This run uses the IHP SG13G2 PDK with a modified .lib file. The gates' delay, capacitance and power values were changed, so the results differ from those of the original IHP SG13G2. The other PDK files (.lef, .gds, wire RC) are unchanged.

## src/rtl/bcd_display_pkg.sv

```systemverilog
// bcd_display_pkg: shared FSM states, segment codes and BCD helpers for bcd_display.
package bcd_display_pkg;
    localparam int NUM_DIGITS = 4;
    localparam int BCD_W = 4 * NUM_DIGITS;
    typedef enum logic [1:0] {IDLE, SHIFT, DONE} state_t;
    localparam logic [6:0] SEG_BLANK = 7'h7F;
    localparam logic [6:0] SEG_0 = 7'h40;
    localparam logic [6:0] SEG_1 = 7'h79;
    localparam logic [6:0] SEG_2 = 7'h24;
    localparam logic [6:0] SEG_3 = 7'h30;
    localparam logic [6:0] SEG_4 = 7'h19;
    localparam logic [6:0] SEG_5 = 7'h12;
    localparam logic [6:0] SEG_6 = 7'h02;
    localparam logic [6:0] SEG_7 = 7'h78;
    localparam logic [6:0] SEG_8 = 7'h00;
    localparam logic [6:0] SEG_9 = 7'h10;

    // Double-dabble correction: nibbles of 5 or more get +3 before the shift.
    function automatic logic [BCD_W-1:0] add3(input logic [BCD_W-1:0] b);
        logic [BCD_W-1:0] r;
        for (int i = 0; i < NUM_DIGITS; i++)
            r[4*i +: 4] = (b[4*i +: 4] >= 4'd5) ? b[4*i +: 4] + 4'd3 : b[4*i +: 4];
        return r;
    endfunction
endpackage

```

## src/rtl/bcd_display_if.sv

```systemverilog
// bcd_display_if: binary value in, busy flag and multiplexed 7-segment lines out.
interface bcd_display_if #(
    parameter int DATA_W = 10
);
    logic [DATA_W-1:0] indata;
    logic              busy;
    logic [6:0]        seg;
    logic [3:0]        an;
    modport master(output indata, input busy, seg, an);
    modport slave(input indata, output busy, seg, an);
endinterface

```

## src/rtl/bcd_display_seg7_decode.sv

```systemverilog
// seg7_decode: BCD digit to active-low {g,f,e,d,c,b,a}; codes 10..15 are blank.
module seg7_decode
    import bcd_display_pkg::*;
(
    input  logic [3:0] bcd,
    output logic [6:0] seg
);
    always_comb begin
        seg = SEG_BLANK;
        case (bcd)
            4'd0: seg = SEG_0;
            4'd1: seg = SEG_1;
            4'd2: seg = SEG_2;
            4'd3: seg = SEG_3;
            4'd4: seg = SEG_4;
            4'd5: seg = SEG_5;
            4'd6: seg = SEG_6;
            4'd7: seg = SEG_7;
            4'd8: seg = SEG_8;
            4'd9: seg = SEG_9;
            default: seg = SEG_BLANK;
        endcase
    end
endmodule

```

## src/rtl/bcd_display.sv

```systemverilog
// bcd_display: serial binary-to-BCD conversion plus 4-digit multiplexed display scan.
// Define BCD_DISPLAY_LZ_BLANK_EN to blank leading zeros (units digit always shown).
module bcd_display
    import bcd_display_pkg::*;
#(
    parameter int SCAN_CYCLES = 50000,
    parameter int DATA_W = 10
) (
    input logic clk,
    input logic rst,
    bcd_display_if.slave bus
);
    localparam int CW = (SCAN_CYCLES > 1) ? $clog2(SCAN_CYCLES) : 1;
    state_t            state_q, state_d;
    logic [DATA_W-1:0] bin_q, bin_d, last_q, last_d;
    logic [BCD_W-1:0]  bcd_q, bcd_d, digits_q, digits_d, adj;
    logic [3:0]        bit_q, bit_d;
    logic              valid_q, valid_d, busy_q;
    logic [CW-1:0]     cnt_q, cnt_d;
    logic [1:0]        idx_q, idx_d;
    logic [6:0]        seg_q, seg_d, dec_seg;
    logic [3:0]        an_q, an_d, dec_in;
    logic              lz, wrap;

    always_comb begin
        state_d = state_q;
        bin_d = bin_q;
        last_d = last_q;
        bcd_d = bcd_q;
        digits_d = digits_q;
        bit_d = bit_q;
        valid_d = valid_q;
        adj = add3(bcd_q);
        case (state_q)
            IDLE: if (!valid_q || bus.indata != last_q) begin
                bin_d = bus.indata;
                last_d = bus.indata;
                bcd_d = '0;
                bit_d = '0;
                state_d = SHIFT;
            end
            SHIFT: begin
                {bcd_d, bin_d} = {adj, bin_q} << 1;
                bit_d = bit_q + 4'd1;
                state_d = (bit_q == 4'(DATA_W - 1)) ? DONE : SHIFT;
            end
            DONE: begin
                digits_d = bcd_q;
                valid_d = 1'b1;
                state_d = IDLE;
            end
            default: state_d = IDLE;
        endcase
    end

`ifdef BCD_DISPLAY_LZ_BLANK_EN
    assign lz = (idx_q != 2'd0) && ((digits_q >> {idx_q, 2'b00}) == '0);
`else
    assign lz = 1'b0;
`endif

    always_comb begin
        wrap = (cnt_q == CW'(SCAN_CYCLES - 1));
        cnt_d = wrap ? '0 : cnt_q + 1'b1;
        idx_d = wrap ? idx_q + 2'd1 : idx_q;
        dec_in = digits_q[{idx_q, 2'b00} +: 4];
        seg_d = (!valid_q || lz) ? SEG_BLANK : dec_seg;
        an_d = ~(4'b0001 << idx_q);
    end

    seg7_decode u_dec (
        .bcd(dec_in),
        .seg(dec_seg)
    );

    always_ff @(posedge clk or negedge rst) begin
        if (!rst) begin
            state_q <= IDLE;
            bin_q <= '0;
            last_q <= '0;
            bcd_q <= '0;
            digits_q <= '0;
            bit_q <= '0;
            valid_q <= 1'b0;
            busy_q <= 1'b0;
            cnt_q <= '0;
            idx_q <= '0;
            seg_q <= SEG_BLANK;
            an_q <= 4'hF;
        end else begin
            state_q <= state_d;
            bin_q <= bin_d;
            last_q <= last_d;
            bcd_q <= bcd_d;
            digits_q <= digits_d;
            bit_q <= bit_d;
            valid_q <= valid_d;
            busy_q <= (state_d != IDLE);
            cnt_q <= cnt_d;
            idx_q <= idx_d;
            seg_q <= seg_d;
            an_q <= an_d;
        end
    end

    assign bus.busy = busy_q;
    assign bus.seg = seg_q;
    assign bus.an = an_q;
endmodule

```

## src/flat_wrapper.sv

```systemverilog
// flat-port wrapper written by rule: the top's interface ports become plain ports
module bcd_display_flat import bcd_display_pkg::*;
#(
    parameter int SCAN_CYCLES = 50000,
    parameter int DATA_W = 10
)
  (clk, rst, bus_indata, bus_busy, bus_seg, bus_an);
  bcd_display_if #(.DATA_W(DATA_W)) bus_i ();
  input logic clk;
  input logic rst;
  input wire logic [$bits(bus_i.indata)-1:0] bus_indata;
  output wire logic [$bits(bus_i.busy)-1:0] bus_busy;
  output wire logic [$bits(bus_i.seg)-1:0] bus_seg;
  output wire logic [$bits(bus_i.an)-1:0] bus_an;
  assign bus_i.indata = bus_indata;
  assign bus_busy = bus_i.busy;
  assign bus_seg = bus_i.seg;
  assign bus_an = bus_i.an;
  bcd_display #(.SCAN_CYCLES(SCAN_CYCLES), .DATA_W(DATA_W)) u_core (.clk(clk), .rst(rst), .bus(bus_i));
endmodule
```

## config.mk

```make
export PLATFORM = ihp-sg13g2
export DESIGN_NAME = bcd_display_flat
export DESIGN_NICKNAME = d
export VERILOG_FILES = /design/src/rtl/bcd_display_pkg.sv /design/src/rtl/bcd_display_if.sv /design/src/rtl/bcd_display_seg7_decode.sv /design/src/rtl/bcd_display.sv /design/src/flat_wrapper.sv
export SDC_FILE = /design/constraint.sdc
export NUM_CORES = 1
export LEC_CHECK = 0
export ABC_AREA = 1
export BUFFER_PORTS_ARGS = -buffer_cell sg13g2_buf_2
export CORE_ASPECT_RATIO = 1.1
export CORE_MARGIN = 25
export CORE_UTILIZATION = 55
export DETAILED_ROUTE_END_ITERATION = 16
export LIB_FILES = /design/modified/sg13g2_stdcell_typ_1p20V_25C.lib
export PLACE_DENSITY = 0.76
export SLEW_MARGIN = 10
export SYNTH_ARGS = -nofsm -noshare
export SYNTH_HDL_FRONTEND = slang
export SYNTH_SLANG_ARGS = --single-unit
```

## constraint.sdc

```tcl
create_clock -name clk -period 1.45 [get_ports clk]
set_clock_uncertainty 0.15 [all_clocks]
set_input_delay 0.2175 -clock clk [delete_from_list [all_inputs] [get_ports clk]]
set_output_delay 0.2175 -clock clk [all_outputs]
set_load 0.02 [all_outputs]
```

## ihp-sg13g2_excerpts/config.mk

```make
# From ihp-sg13g2/config.mk (excerpt)
# A value set with ?= is a default, which the design's own settings replace.
export DONT_USE_CELLS += \
sg13g2_lgcp_1 \
sg13g2_sighold \
sg13g2_slgcp_1 \
sg13g2_dfrbp_2
export IO_PLACER_V ?= Metal2
export IO_PLACER_H ?= Metal3
export MIN_ROUTING_LAYER    ?= Metal2
export MAX_ROUTING_LAYER    ?= Metal5
```

## ihp-sg13g2_excerpts/tech.lef

```lef
# From ihp-sg13g2/lef/sg13g2_tech.lef (excerpt)
LAYER Metal2
  TYPE ROUTING ;
  DIRECTION VERTICAL ;
  PITCH 0.48 ;
  WIDTH 0.20 ;
END Metal2
LAYER Metal3
  TYPE ROUTING ;
  DIRECTION HORIZONTAL ;
  PITCH 0.42 ;
  WIDTH 0.20 ;
END Metal3
LAYER Metal4
  TYPE ROUTING ;
  DIRECTION VERTICAL ;
  PITCH 0.48 ;
  WIDTH 0.20 ;
END Metal4
LAYER Metal5
  TYPE ROUTING ;
  DIRECTION HORIZONTAL ;
  PITCH 0.42 ;
  WIDTH 0.20 ;
END Metal5
# From ihp-sg13g2/lef/sg13g2_stdcell.lef (excerpt)
SITE CoreSite
  CLASS CORE ;
  SIZE 0.48 BY 3.78 ;
END CoreSite
```

## ihp-sg13g2_excerpts/setRC.tcl

```tcl
# From ihp-sg13g2/setRC.tcl (excerpt)
# kohm/um and pF/um, for estimates until the routed wires are extracted.
set_layer_rc -layer Metal2 -resistance 2.53519E-03 -capacitance 1.69121E-04
set_layer_rc -layer Metal3 -resistance 1.54329E-03 -capacitance 1.82832E-04
set_layer_rc -layer Metal4 -resistance 6.31424E-04 -capacitance 1.66454E-04
set_layer_rc -layer Metal5 -resistance 6.84051E-04 -capacitance 8.57431E-05
set_wire_rc -signal -resistance 2.07259E-03 -capacitance 1.73072E-04
set_wire_rc -clock -resistance 2.48603E-03 -capacitance 1.44812E-04
```

## ihp-sg13g2_excerpts/modified/cells.lib

```liberty
/* modified .lib (not the original values) */
/* Excerpt of the modified library that the flow read. Cells: for some kinds of gate, the type with
   the most instances after synthesis (run 1). It also covers part of the worst setup path after
   synthesis (run 1). Some of that path's arcs have their delay table, with only the index points
   near the path's slews and loads. The other tables are samples, cut to their first index points.
   Everything else is left out. */
/* /design/modified/sg13g2_stdcell_typ_1p20V_25C.lib (modified) */
library (sg13g2_stdcell_typ_1p20V_25C) {
  delay_model : table_lookup;
  capacitive_load_unit (1,pf);
  leakage_power_unit : "1pW";
  time_unit : "1ns";
  voltage_unit : "1V";
  nom_voltage : 1.2;
  power_lut_template (POWER_7x7ds1) {
    variable_1 : input_transition_time;
    variable_2 : total_output_net_capacitance;
  }
  lu_table_template (TIMING_DELAY_7x7ds1) {
    variable_1 : input_net_transition;
    variable_2 : total_output_net_capacitance;
  }
  power_lut_template (passive_POWER_7x1ds1) {
    variable_1 : input_transition_time;
  }
  cell (sg13g2_a21oi_1) {
    area : 9.072;
    cell_leakage_power : 40.0669;
    pin (Y) {
      direction : "output";
      function : "!((A1*A2)+B1)";
      max_capacitance : 0.3;
      timing () {
        related_pin : "A1";
        timing_sense : negative_unate;
        timing_type : combinational;
        cell_rise (TIMING_DELAY_7x7ds1) {
          index_1 ("0.0186, 0.0966, 0.174");
          index_2 ("0.001, 0.0234, 0.039");
          values ( \
            "0.0497248, 0.189425, 0.28486", \
            "0.0770067, 0.223832, 0.319716", \
            "0.0919408, 0.252759, 0.349864" \
          );
        }
      }
    }
    pin (A1) {
      direction : "input";
      capacitance : 0.00409893;
    }
    pin (A2) {
      direction : "input";
      capacitance : 0.00414731;
    }
    pin (B1) {
      direction : "input";
      capacitance : 0.00391447;
    }
  }
  cell (sg13g2_and2_1) {
    area : 9.072;
    cell_leakage_power : 49.5396;
    pin (X) {
      direction : "output";
      function : "(A*B)";
      max_capacitance : 0.3;
      timing () {
        related_pin : "A";
        timing_sense : positive_unate;
        timing_type : combinational;
        cell_rise (TIMING_DELAY_7x7ds1) {
          index_1 ("0.0186, 0.0966, 0.174");
          index_2 ("0.001, 0.0234");
          values ( \
            "0.0464082, 0.0945574", \
            "0.068941, 0.117772", \
            "0.0837277, 0.133136" \
          );
        }
      }
    }
    pin (A) {
      direction : "input";
      capacitance : 0.00246628;
    }
    pin (B) {
      direction : "input";
      capacitance : 0.00246004;
    }
  }
  cell (sg13g2_buf_1) {
    area : 7.2576;
    cell_leakage_power : 56.2617;
    pin (X) {
      direction : "output";
      function : "A";
      max_capacitance : 0.3;
      timing () {
        related_pin : "A";
        timing_sense : positive_unate;
        timing_type : combinational;
        cell_rise (TIMING_DELAY_7x7ds1) {
          index_1 ("0.0186, 0.0966, 0.174");
          index_2 ("0.001, 0.0234");
          values ( \
            "0.0631201, 0.14645", \
            "0.105377, 0.18952", \
            "0.131811, 0.216889" \
          );
        }
      }
    }
    pin (A) {
      direction : "input";
      capacitance : 0.00221812;
    }
  }
  cell (sg13g2_dfrbpq_1) {
    area : 48.9888;
    cell_leakage_power : 188.891;
    pin (Q) {
      direction : "output";
      function : "IQ";
      max_capacitance : 0.3;
      timing () {
        related_pin : "CLK";
        timing_sense : non_unate;
        timing_type : rising_edge;
        cell_rise (TIMING_DELAY_7x7ds1) {
          index_1 ("0.0186, 0.0966, 0.174");
          index_2 ("0.001, 0.0234, 0.039");
          values ( \
            "0.168817, 0.23928, 0.286062", \
            "0.209394, 0.280478, 0.327385", \
            "0.237116, 0.30807, 0.354965" \
          );
        }
      }
    }
    pin (CLK) {
      direction : "input";
      capacitance : 0.00312974;
      internal_power () {
        rise_power (passive_POWER_7x1ds1) {
          index_1 ("0.0186, 0.0966, 0.174");
          values ( \
            "0.0086165, 0.00831519, 0.00833578" \
          );
        }
      }
    }
    pin (D) {
      direction : "input";
      capacitance : 0.00160417;
    }
    pin (RESET_B) {
      direction : "input";
      capacitance : 0.00574793;
    }
    ff (IQ,IQN) {
      clear : "RESET_B'";
      clocked_on : "CLK";
      next_state : "D";
    }
  }
  cell (sg13g2_inv_1) {
    area : 5.4432;
    cell_leakage_power : 33.3917;
    pin (Y) {
      direction : "output";
      function : "!(A)";
      max_capacitance : 0.3;
      timing () {
        related_pin : "A";
        timing_sense : negative_unate;
        timing_type : combinational;
        cell_rise (TIMING_DELAY_7x7ds1) {
          index_1 ("0.0186, 0.0966, 0.174");
          index_2 ("0.001, 0.0234");
          values ( \
            "0.0217986, 0.0899907", \
            "0.0422234, 0.135022", \
            "0.0524269, 0.170692" \
          );
        }
      }
      internal_power () {
        related_pin : "A";
        rise_power (POWER_7x7ds1) {
          index_1 ("0.0186, 0.0966, 0.174");
          index_2 ("0.001, 0.0234, 0.039");
          values ( \
            "0.000835104, 0.00107389, 0.00107061", \
            "0.000834856, 0.000940968, 0.00098313", \
            "0.00093577, 0.000910333, 0.000935803" \
          );
        }
      }
    }
    pin (A) {
      direction : "input";
      capacitance : 0.00389973;
    }
  }
  cell (sg13g2_nand2_1) {
    area : 7.2576;
    cell_leakage_power : 30.8733;
    pin (Y) {
      direction : "output";
      function : "!(A*B)";
      max_capacitance : 0.3;
    }
    pin (A) {
      direction : "input";
      capacitance : 0.00349198;
    }
    pin (B) {
      direction : "input";
      capacitance : 0.00360353;
    }
  }
  cell (sg13g2_nand2_2) {
    area : 10.8864;
    pin (Y) {
      direction : "output";
      function : "!(A*B)";
      max_capacitance : 0.6;
      timing () {
        related_pin : "A";
        timing_sense : negative_unate;
        timing_type : combinational;
        cell_fall (TIMING_DELAY_7x7ds1) {
          index_1 ("0.0186, 0.0966, 0.174, 0.3294");
          index_2 ("0.001, 0.0468");
          values ( \
            "0.0283142, 0.131057", \
            "0.0496375, 0.173283", \
            "0.0616686, 0.20996", \
            "0.0778622, 0.267665" \
          );
        }
      }
    }
    pin (A) {
      direction : "input";
      capacitance : 0.00676586;
    }
    pin (B) {
      direction : "input";
      capacitance : 0.00691289;
    }
  }
  cell (sg13g2_nand3_1) {
    area : 9.072;
    pin (Y) {
      direction : "output";
      function : "!(A*B*C)";
      max_capacitance : 0.3;
      timing () {
        related_pin : "A";
        timing_sense : negative_unate;
        timing_type : combinational;
        cell_fall (TIMING_DELAY_7x7ds1) {
          index_1 ("0.0966, 0.174, 0.3294");
          index_2 ("0.001, 0.0234");
          values ( \
            "0.070809, 0.221423", \
            "0.0873459, 0.257376", \
            "0.110309, 0.317431" \
          );
        }
      }
    }
    pin (A) {
      direction : "input";
      capacitance : 0.00348452;
    }
    pin (B) {
      direction : "input";
      capacitance : 0.00364148;
    }
    pin (C) {
      direction : "input";
      capacitance : 0.0036048;
    }
  }
  cell (sg13g2_nor2_1) {
    area : 7.2576;
    cell_leakage_power : 32.3402;
    pin (Y) {
      direction : "output";
      function : "!(A+B)";
      max_capacitance : 0.3;
      internal_power () {
        related_pin : "B";
        rise_power (POWER_7x7ds1) {
          index_1 ("0.0186, 0.0966, 0.174");
          index_2 ("0.001, 0.0234");
          values ( \
            "0.00103057, 0.00122333", \
            "0.000992088, 0.00110647", \
            "0.00106318, 0.00109627" \
          );
        }
      }
    }
    pin (A) {
      direction : "input";
      capacitance : 0.00304068;
    }
    pin (B) {
      direction : "input";
      capacitance : 0.00291906;
    }
  }
  cell (sg13g2_nor3_1) {
    area : 9.072;
    pin (Y) {
      direction : "output";
      function : "!(A+B+C)";
      max_capacitance : 0.3;
      timing () {
        related_pin : "B";
        timing_sense : negative_unate;
        timing_type : combinational;
        cell_rise (TIMING_DELAY_7x7ds1) {
          index_1 ("0.0186, 0.0966");
          index_2 ("0.001, 0.0234");
          values ( \
            "0.0527833, 0.199922", \
            "0.0713973, 0.221182" \
          );
        }
      }
    }
    pin (A) {
      direction : "input";
      capacitance : 0.00301098;
    }
    pin (B) {
      direction : "input";
      capacitance : 0.00302226;
    }
    pin (C) {
      direction : "input";
      capacitance : 0.00289876;
    }
  }
  cell (sg13g2_nor4_2) {
    area : 21.7728;
    pin (Y) {
      direction : "output";
      function : "!(A+B+C+D)";
      max_capacitance : 0.6;
      timing () {
        related_pin : "D";
        timing_sense : negative_unate;
        timing_type : combinational;
        cell_rise (TIMING_DELAY_7x7ds1) {
          index_1 ("0.0186, 0.0966, 0.174, 0.3294");
          index_2 ("0.001, 0.0468, 0.078");
          values ( \
            "0.0460768, 0.251536, 0.388223", \
            "0.0640375, 0.270493, 0.407707", \
            "0.0772634, 0.290699, 0.42778", \
            "0.0957627, 0.333289, 0.471184" \
          );
        }
      }
    }
    pin (A) {
      direction : "input";
      capacitance : 0.00575888;
    }
    pin (B) {
      direction : "input";
      capacitance : 0.00571716;
    }
    pin (C) {
      direction : "input";
      capacitance : 0.00567206;
    }
    pin (D) {
      direction : "input";
      capacitance : 0.00553397;
    }
  }
  cell (sg13g2_o21ai_1) {
    area : 9.072;
    cell_leakage_power : 62.0536;
    pin (Y) {
      direction : "output";
      function : "!((A1+A2)*B1)";
      max_capacitance : 0.3;
      timing () {
        related_pin : "A1";
        timing_sense : negative_unate;
        timing_type : combinational;
        cell_rise (TIMING_DELAY_7x7ds1) {
          index_1 ("0.0186, 0.0966");
          index_2 ("0.001, 0.0234");
          values ( \
            "0.0855571, 0.286243", \
            "0.122046, 0.327721" \
          );
        }
      }
    }
    pin (A1) {
      direction : "input";
      capacitance : 0.00367499;
    }
    pin (A2) {
      direction : "input";
      capacitance : 0.00364125;
    }
    pin (B1) {
      direction : "input";
      capacitance : 0.0034985;
    }
  }
  cell (sg13g2_xnor2_1) {
    area : 14.5152;
    cell_leakage_power : 114.913;
    pin (Y) {
      direction : "output";
      function : "!(A^B)";
      max_capacitance : 0.3;
      timing () {
        related_pin : "A";
        timing_sense : non_unate;
        timing_type : combinational;
        cell_rise (TIMING_DELAY_7x7ds1) {
          index_1 ("0.0186, 0.0966");
          index_2 ("0.001, 0.0234");
          values ( \
            "0.0630995, 0.216241", \
            "0.0950478, 0.253556" \
          );
        }
      }
    }
    pin (A) {
      direction : "input";
      capacitance : 0.00618397;
    }
    pin (B) {
      direction : "input";
      capacitance : 0.00559714;
    }
  }
}
```

# results with the modified .lib
Cells and area after synthesis (run 1), for the excerpt's cell types
cells by type
  cell type         count  area of all instances (um^2)
  nor2_1            143    1,037.8
  inv_1             104    566.1
  dfrbpq_1          89     4,360.0
  a21oi_1           56     508.0
  nor3_1            21     190.5
  nand2_1           13     94.3
  xnor2_1           10     145.2
  buf_1             9      65.3
  and2_1            6      54.4
  nand3_1           4      36.3
  o21ai_1           4      36.3
  nor4_2            3      65.3
  nand2_2           3      32.7
  other types (10)  43     463.9
  total             508    7,656.2

Slew, load and delay along the worst setup path after synthesis (run 1)
Ideal clock, no wire load.

start of the path
  path type = register to register
  clock arrival at the launching flip-flop = 0.0000 ns

arc by arc
  cell type  pins      edge in and out  input transition (ns)  fanout  output load (pF)  cell delay (ns)  arrival at the output (ns)
  dfrbpq_1   CLK to Q  rise to rise     0.0000                 3       0.0172            0.2101           0.2101
  nand2_2    A to Y    rise to fall     0.0859                 3       0.0138            0.0804           0.2905
  nor4_2     D to Y    fall to rise     0.0645                 4       0.0163            0.1255           0.4160
  nand3_1    A to Y    rise to fall     0.1470                 4       0.0174            0.2013           0.6172
  nor4_2     D to Y    fall to rise     0.1811                 3       0.0155            0.1461           0.7633
  nand2_2    A to Y    rise to fall     0.1516                 2       0.0109            0.0888           0.8521
  nor4_2     D to Y    fall to rise     0.0675                 2       0.0060            0.0797           0.9317
  nor2b_1    A to Y    rise to fall     0.0859                 1       0.0030            0.0346           0.9664
  nor3_1     B to Y    fall to rise     0.0224                 1       0.0016            0.0576           1.0240

end of the path
  arrival time = 1.0240 ns
  required time = 1.1660 ns
  setup slack = 0.1420 ns

# results with the modified .lib
==> flow_summary.yaml, run 1 <==
global_routing:
  gr-max-usage-layer: "Metal2"
  grt_pass1_wl_um: 19800
  grt_pass1_vias: 3338
  grt_usage: 0.0601
  metal4_usage: 0.000315
  grtUsagemetal3: 0.0867
  grtUsagemetal2: 0.161
  grt_max_degree: 17
  grt-ovfl-total: 0
  antenna_found_initial: 0
sta:
  worstMarginPinSlew_ps: 308
  max_freq_mhz: 692
  final_hold_viol_count: 0
  relSlewSlack: 0.877
  finalSetupViolations: 0
  drv_fanout: 1
  period_share: 0.996
  slew_viol_final: 0
  rsz0062_at_grt: "true"
  min_period_ps: 1440
power:
  report.power.total_uw: 6630
  leakagePower_uw: 0.162
  power.density_nw_per_um2: 729
  seqPwrFrac: 0.557
  vdd_drop_max_mv: 9.25
  p_clk_frac: 0.207
  intPower_uw: 4530
  p_comb_frac: 0.236
  switching_power_uw: 2110
  swShare: 0.318
final_layout:
  area_delta_synth_final_pct: 18.8
  diodes: 0
  final_cell_mix: "139 x nor2_1, 102 x inv_1, 80 x dfrbpq_1, 55 x a21oi_1, 34 x buf_2"
  final_area_um2: 9100
  nets: 618
  mostFrequentLayoutCell: "nor2_1"
  drive_above_1_share: 0.164
detailed_routing:
  via_count: 3470
  routed_via_density: 5.68
  drt_wl_total_um: 12200
  antenna_left: 0
  avgRoutedWirePerCell_um: 20.0
  drtIter0Drc: 190
  drc: 0
  first_pass_iters: 4
worst_setup_path:
  cp_data_required_time_ps: 1620
  ff2ff_path_depth: 8
  critical-path-max-stage-delay_ps: 450
  crit_path_top_delay_cell: "dlygate4sd3_1"
  crit_chain: "dlygate4sd3_1 -> buf_2 -> xnor2_1 -> nand3_1 -> nor3_2 -> nor2_2 -> nor2_2 -> inv_4 -> buf_4 -> nor2_1 -> nor2_1 -> inv_1"
  path_buf_inv: 5
  end_kind: "flop"
  path_max_fanout: 6
  start_kind: "input pin"
  cp.depth: 12
  path_delay_family: "buffers and inverters"
  arrival_ps: 1610
  path_class: "in -> reg"
floorplanning:
  initial_core_util: 0.566
  die-area_um2: 28200
  rows: 32
  taps: 0
  ios: 24
  die_h_um: 174
  core-area_um2: 13500
  die_w_um: 163
yosys:
  yosys_register_bits: 89
  syn_nets: 520
  syn_area_um2: 7660
  synthCells: 508
  synth.distinct_cells: 23
  ys_warn_count: 1
  ys_seq_area_frac: 0.569
  syn_area_per_cell_um2: 15.1
outcome:
  violations: "fanout limit"
  status: "finished with violations"
clock_network:
  cts_tree: "built"
  htreeDepth: 4
  clockBufferDepth: 2
  cts_buffers: 17
  path_clk_slew_ps: 50
  clk_latency_ps: 440
  cts.sinks: 89
  root_buffer: "buf_4"
min_path:
  hold_class: "reg -> reg"
  min_delay_path_depth: 2
flow_run:
  maxCapViolCount: 0
placed_design:
  numPortBuffers: 23
  place_area_um2: 8150
  gp_congestion: 0.493
  hpwlAfterDp_um: 8930
==> cells in the mapped netlist, drive strengths merged <==
library cell | count | area, µm²
nand4 | 3 | 32.7
nor2 | 144 | 1050
xor2 | 2 | 29.0
nor3 | 24 | 240
a22oi | 16 | 174
o21ai | 4 | 36.3
dfrbpq | 89 | 4360
inv | 106 | 581
nand3 | 4 | 36.3
xnor2 | 10 | 145
and2 | 6 | 54.4
nor4 | 5 | 87.1
nand2 | 16 | 127
buf | 12 | 98.0
a21oi | 56 | 508
nor2b | 11 | 99.8
==> worst paths after layout <==
path / start / to / slack (ps)
min reg2reg: u_core.cnt_q[9]$_DFF_PN0_ / u_core.cnt_q[9]$_DFF_PN0_ / 150
min: u_core.cnt_q[9]$_DFF_PN0_ / u_core.cnt_q[9]$_DFF_PN0_ / 150
max: bus_indata[5] / u_core.bcd_q[14]$_DFFE_PN0P_ / 6
max in group asynchronous: rst / u_core.bus.an[0]$_DFF_PN1_ / 350
min in group asynchronous: rst / u_core.last_q[7]$_DFFE_PN0P_ / 350
max reg2reg: u_core.cnt_q[3]$_DFF_PN0_ / u_core.cnt_q[12]$_DFF_PN0_ / 40
==> metal layers <==
layer   share of wire  routed length, µm  vias up
Metal2           0.57               6970     1528
Metal1              -                  -     1853
Metal4          0.037                454        0
Metal5              0                  0        -
Metal3           0.39               4780       89
==> worst register-to-register path, stage by stage (launching register included) <==
cell and delay, ps:
dfrbpq_2 220, inv_1 40, nor4_2 120, nand3_1 110, buf_2 140, nor4_2 170, nand2_2 100, buf_1 110
xnor2_1 110
==> sequential cells by signal, summed over array words and instances (netlist names) <==
name / cells
u_core.state_q: 2
u_core.valid_q: 1
u_core.bus.an: 4
u_core.digits_q: 16
u_core.idx_q: 2
u_core.cnt_q: 16
u_core.bus.seg: 7
u_core.bit_q: 4
u_core.bcd_q: 16
u_core.bus.busy: 1
u_core.bin_q: 10
u_core.last_q: 10
==> power groups by stage <==
stage | clock network [µW] | registers, µW | logic, µW
after global routing | 1500 | 3750 | 1820
after CTS | 1410 | 3680 | 1520
after global placement | 0 | 3700 | 1420
after detailed placement | 0 | 3720 | 1490
after floorplan | 0 | 3630 | 1100
final | 1370 | 3690 | 1570
==> timing repair <==
item | CTS | global route
hold buffers | 15 | 0
endpoints found under the setup margin | 0 | 41
gates resized for setup | 0 | 32
setup buffers | 0 | 13
hold endpoints to repair | 21 | 0
==> per-stage QoR <==
step / setup TNS, ps / hold WS (ps) / instances / utilization / worst slack (ps)
2_1_floorplan: 0 / 124 / 508 / - / 142
3_3_place_gp: 0 / 135 / 561 / 0.602 / 19.7
3_5_place_dp: -65.2 / 136 / 561 / 0.602 / -12.0
4_1_cts: 0 / 152 / 600 / 0.657 / 7.15
5_1_grt: -392 / 165 / 611 / 0.672 / -38.1
6_report: 0 / 150 / 611 / 0.672 / 5.68
==> kinds of logic (layout without fill, tap and decap cells) <==
group	Yosys count	count (layout)	share of synthesized area
buf+inv	118	221	0.0886
flops	89	89	0.569
simple gates	213	213	0.225
xor+xnor	12	12	0.0228
compound gates	76	76	0.0938
==> final cells by class <==
class / count / area [µm²]
Fill cell: 639 / 4430
Sequential cell: 89 / 4380
Multi-Input combinational cell: 301 / 2670
Timing Repair Buffer: 91 / 969
Inverter: 106 / 588
Clock buffer: 24 / 494
(Power assumes the default switching activity.)
==> run 2, diff against run 1 <==
Settings changed: BUFFER_PORTS_ARGS -buffer_cell sg13g2_buf_2 to default, CORE_ASPECT_RATIO 1.1 to default, DONT_BUFFER_PORTS from default to 1, GPL_TIMING_DRIVEN from default to 0, PLACE_DENSITY 0.76 to 0.74.
# results with the modified .lib
==> run 2 against run 1 <==
Sequential power barely moved; cell area is 2.5% lower; the flow finishes with violations (hold timing, fanout limit, setup timing); critical path depth fell by 1; first-iteration DRC count grew 2.1%; hold slack got worse by 410 ps; largest cell class unchanged; critical path type unchanged; largest power group unchanged; critical endpoint is now u_core.bin_q[4]$_DFFE_PN0P_; setup slack got worse by 110 ps; highest routed layer unchanged; non-clock buffer count decreased by 30.
==> flow_summary.yaml, run 2 (same netlist as run 1, synthesis figures left out) <==
sta:
  worst_slack_ps: -100
  whs_ps: -262
  max_freq_mhz: 645
  finalSetupViolations: 29
  min_period_ps: 1550
  final_hold_viol_count: 89
  rsz0062_at_grt: "true"
  slew_viol_final: 0
  relSlewSlack: 0.894
  drv_fanout: 1
  worstMarginPinSlew_ps: 266
  period_share: 1.07
power:
  report.power.total_uw: 6630
  vdd_drop_max_mv: 11.2
  switching_power_uw: 2080
  p_clk_frac: 0.207
  intPower_uw: 4550
  swShare: 0.314
  seqPwrFrac: 0.556
  leakagePower_uw: 0.161
  power.density_nw_per_um2: 747
  p_comb_frac: 0.237
global_routing:
  grtUsagemetal3: 0.0871
  grtUsagemetal2: 0.168
  grt-ovfl-total: 0
  grt_max_degree: 90
  antenna_found_initial: 0
  grt_usage: 0.0615
  gr-max-usage-layer: "Metal2"
  grt_pass1_wl_um: 20400
  metal4_usage: 0.000317
  grt_pass1_vias: 3380
detailed_routing:
  drc: 0
  avgRoutedWirePerCell_um: 20.9
  drtIter0Drc: 194
  first_pass_iters: 4
  routedLengthmetal2_um: 6670
  antenna_left: 0
  routed_via_density: 5.80
  routed-wl-metal4_um: 503
  routed-wl-metal3_um: 4990
  via_count: 3370
  drt_wl_total_um: 12200
floorplanning:
  taps: 0
  ios: 24
  die_h_um: 168
  initial_core_util: 0.577
  core-area_um2: 13300
  die-area_um2: 28200
  rows: 30
  die_w_um: 168
worst_setup_path:
  rrSetupSlack_ps: -90
  arrival_ps: 1700
  worst_r2r_startpoint: "u_core.last_q[0]$_DFFE_PN0P_"
  ff2ff_path_depth: 10
  path_class: "in -> reg"
  cp_data_required_time_ps: 1600
  end_kind: "flop"
  reg2reg_to: "u_core.bin_q[4]$_DFFE_PN0P_"
  path_max_fanout: 8
  start_kind: "input pin"
clock_network:
  root_buffer: "buf_4"
  holdBufCountCts: 14
  clockBufferDepth: 2
  path_clk_slew_ps: 50
  cts.sinks: 89
  cts_buffers: 17
  clk_latency_ps: 440
  cts_tree: "built"
  htreeDepth: 4
final_layout:
  diodes: 0
  final_area_um2: 8870
  final_core_util: 0.668
  area_delta_synth_final_pct: 15.9
  reg_top3: "u_core.bcd_q: 16 flops, u_core.cnt_q: 16 flops, u_core.digits_q: 16 flops"
  nets: 588
  mostFrequentLayoutCell: "nor2_1"
  final_cell_mix: "135 x nor2_1, 101 x inv_1, 82 x dfrbpq_1, 56 x a21oi_1, 29 x buf_1"
  drive_above_1_share: 0.126
min_path:
  hold_class: "in -> async"
placed_design:
  numPortBuffers: 0
  gp_congestion: 0.487
  place_area_um2: 7760
  hpwlAfterDp_um: 8270
  post-place-ws_ps: -462
outcome:
  violations: "hold timing, fanout limit, setup timing"
  status: "finished with violations"
flow_run:
  maxCapViolCount: 0
## run 2: repair_timing
item,CTS,global route
hold endpoints to repair,109,89
pin swaps,9,6
resized for setup,38,13
endpoints found under the setup margin,39,53
setup buffers,17,5
## run 2: worst max path at each step
stage                                       startpoint                           end  slack (ps)
final                                    bus_indata[9]   u_core.bin_q[4]$_DFFE_PN0P_        -100
after global routing        u_core.valid_q$_DFFE_PN0P_   u_core.bin_q[4]$_DFFE_PN0P_        -190
after CTS                 u_core.last_q[0]$_DFFE_PN0P_   u_core.bin_q[4]$_DFFE_PN0P_         -50
after detailed placement    u_core.valid_q$_DFFE_PN0P_   u_core.bin_q[0]$_DFFE_PN0P_        -460
after global placement      u_core.valid_q$_DFFE_PN0P_  u_core.bcd_q[13]$_DFFE_PN0P_         -90
after floorplan              u_core.cnt_q[0]$_DFF_PN0_    u_core.cnt_q[15]$_DFF_PN0_         140
## run 2: metal layers
| metal | vias to the layer above | part of all wire |
|---|---|---|
| Metal5 | - | 0 |
| Metal2 | 1473 | 0.55 |
| Metal3 | 103 | 0.41 |
| Metal1 | 1794 | - |
| Metal4 | 0 | 0.041 |
## run 2: through the flow
step                std cells  setup TNS, ps
floorplan                 508              0
global placement          508           -762
detailed placement        522          -7830
CTS                       577           -535
global route              581          -4240
finish                    581          -1560
## run 2: final cells by class
| class | instances | area (µm²) |
|---|---|---|
| buffer | 12 | 132 |
| clock buffer | 24 | 494 |
| fill | 628 | 4410 |
| inverter | 106 | 593 |
| multi-input combinational | 301 | 2650 |
| sequential | 89 | 4370 |
| timing repair buffer | 49 | 626 |
## run 2: power by group through the flow
stage | Combinational [µW] | Clock (µW) | Sequential (µW)
3_3_place_gp | 1320 | 0 | 3680
3_5_place_dp | 1420 | 0 | 3700
6_report | 1570 | 1370 | 3680
4_1_cts | 1530 | 1400 | 3670
5_1_grt | 1830 | 1500 | 3740
2_1_floorplan | 1100 | 0 | 3630
## run 2: worst max-delay path: stages
cell and delay, ps:
dlygate4sd3_1 480, inv_1 80, nand2_1 50, nand4_1 170
nor3_2 120, nor2_2 40, nor2_2 100, buf_2 160
buf_4 160, nor2_1 40, a21oi_1 70
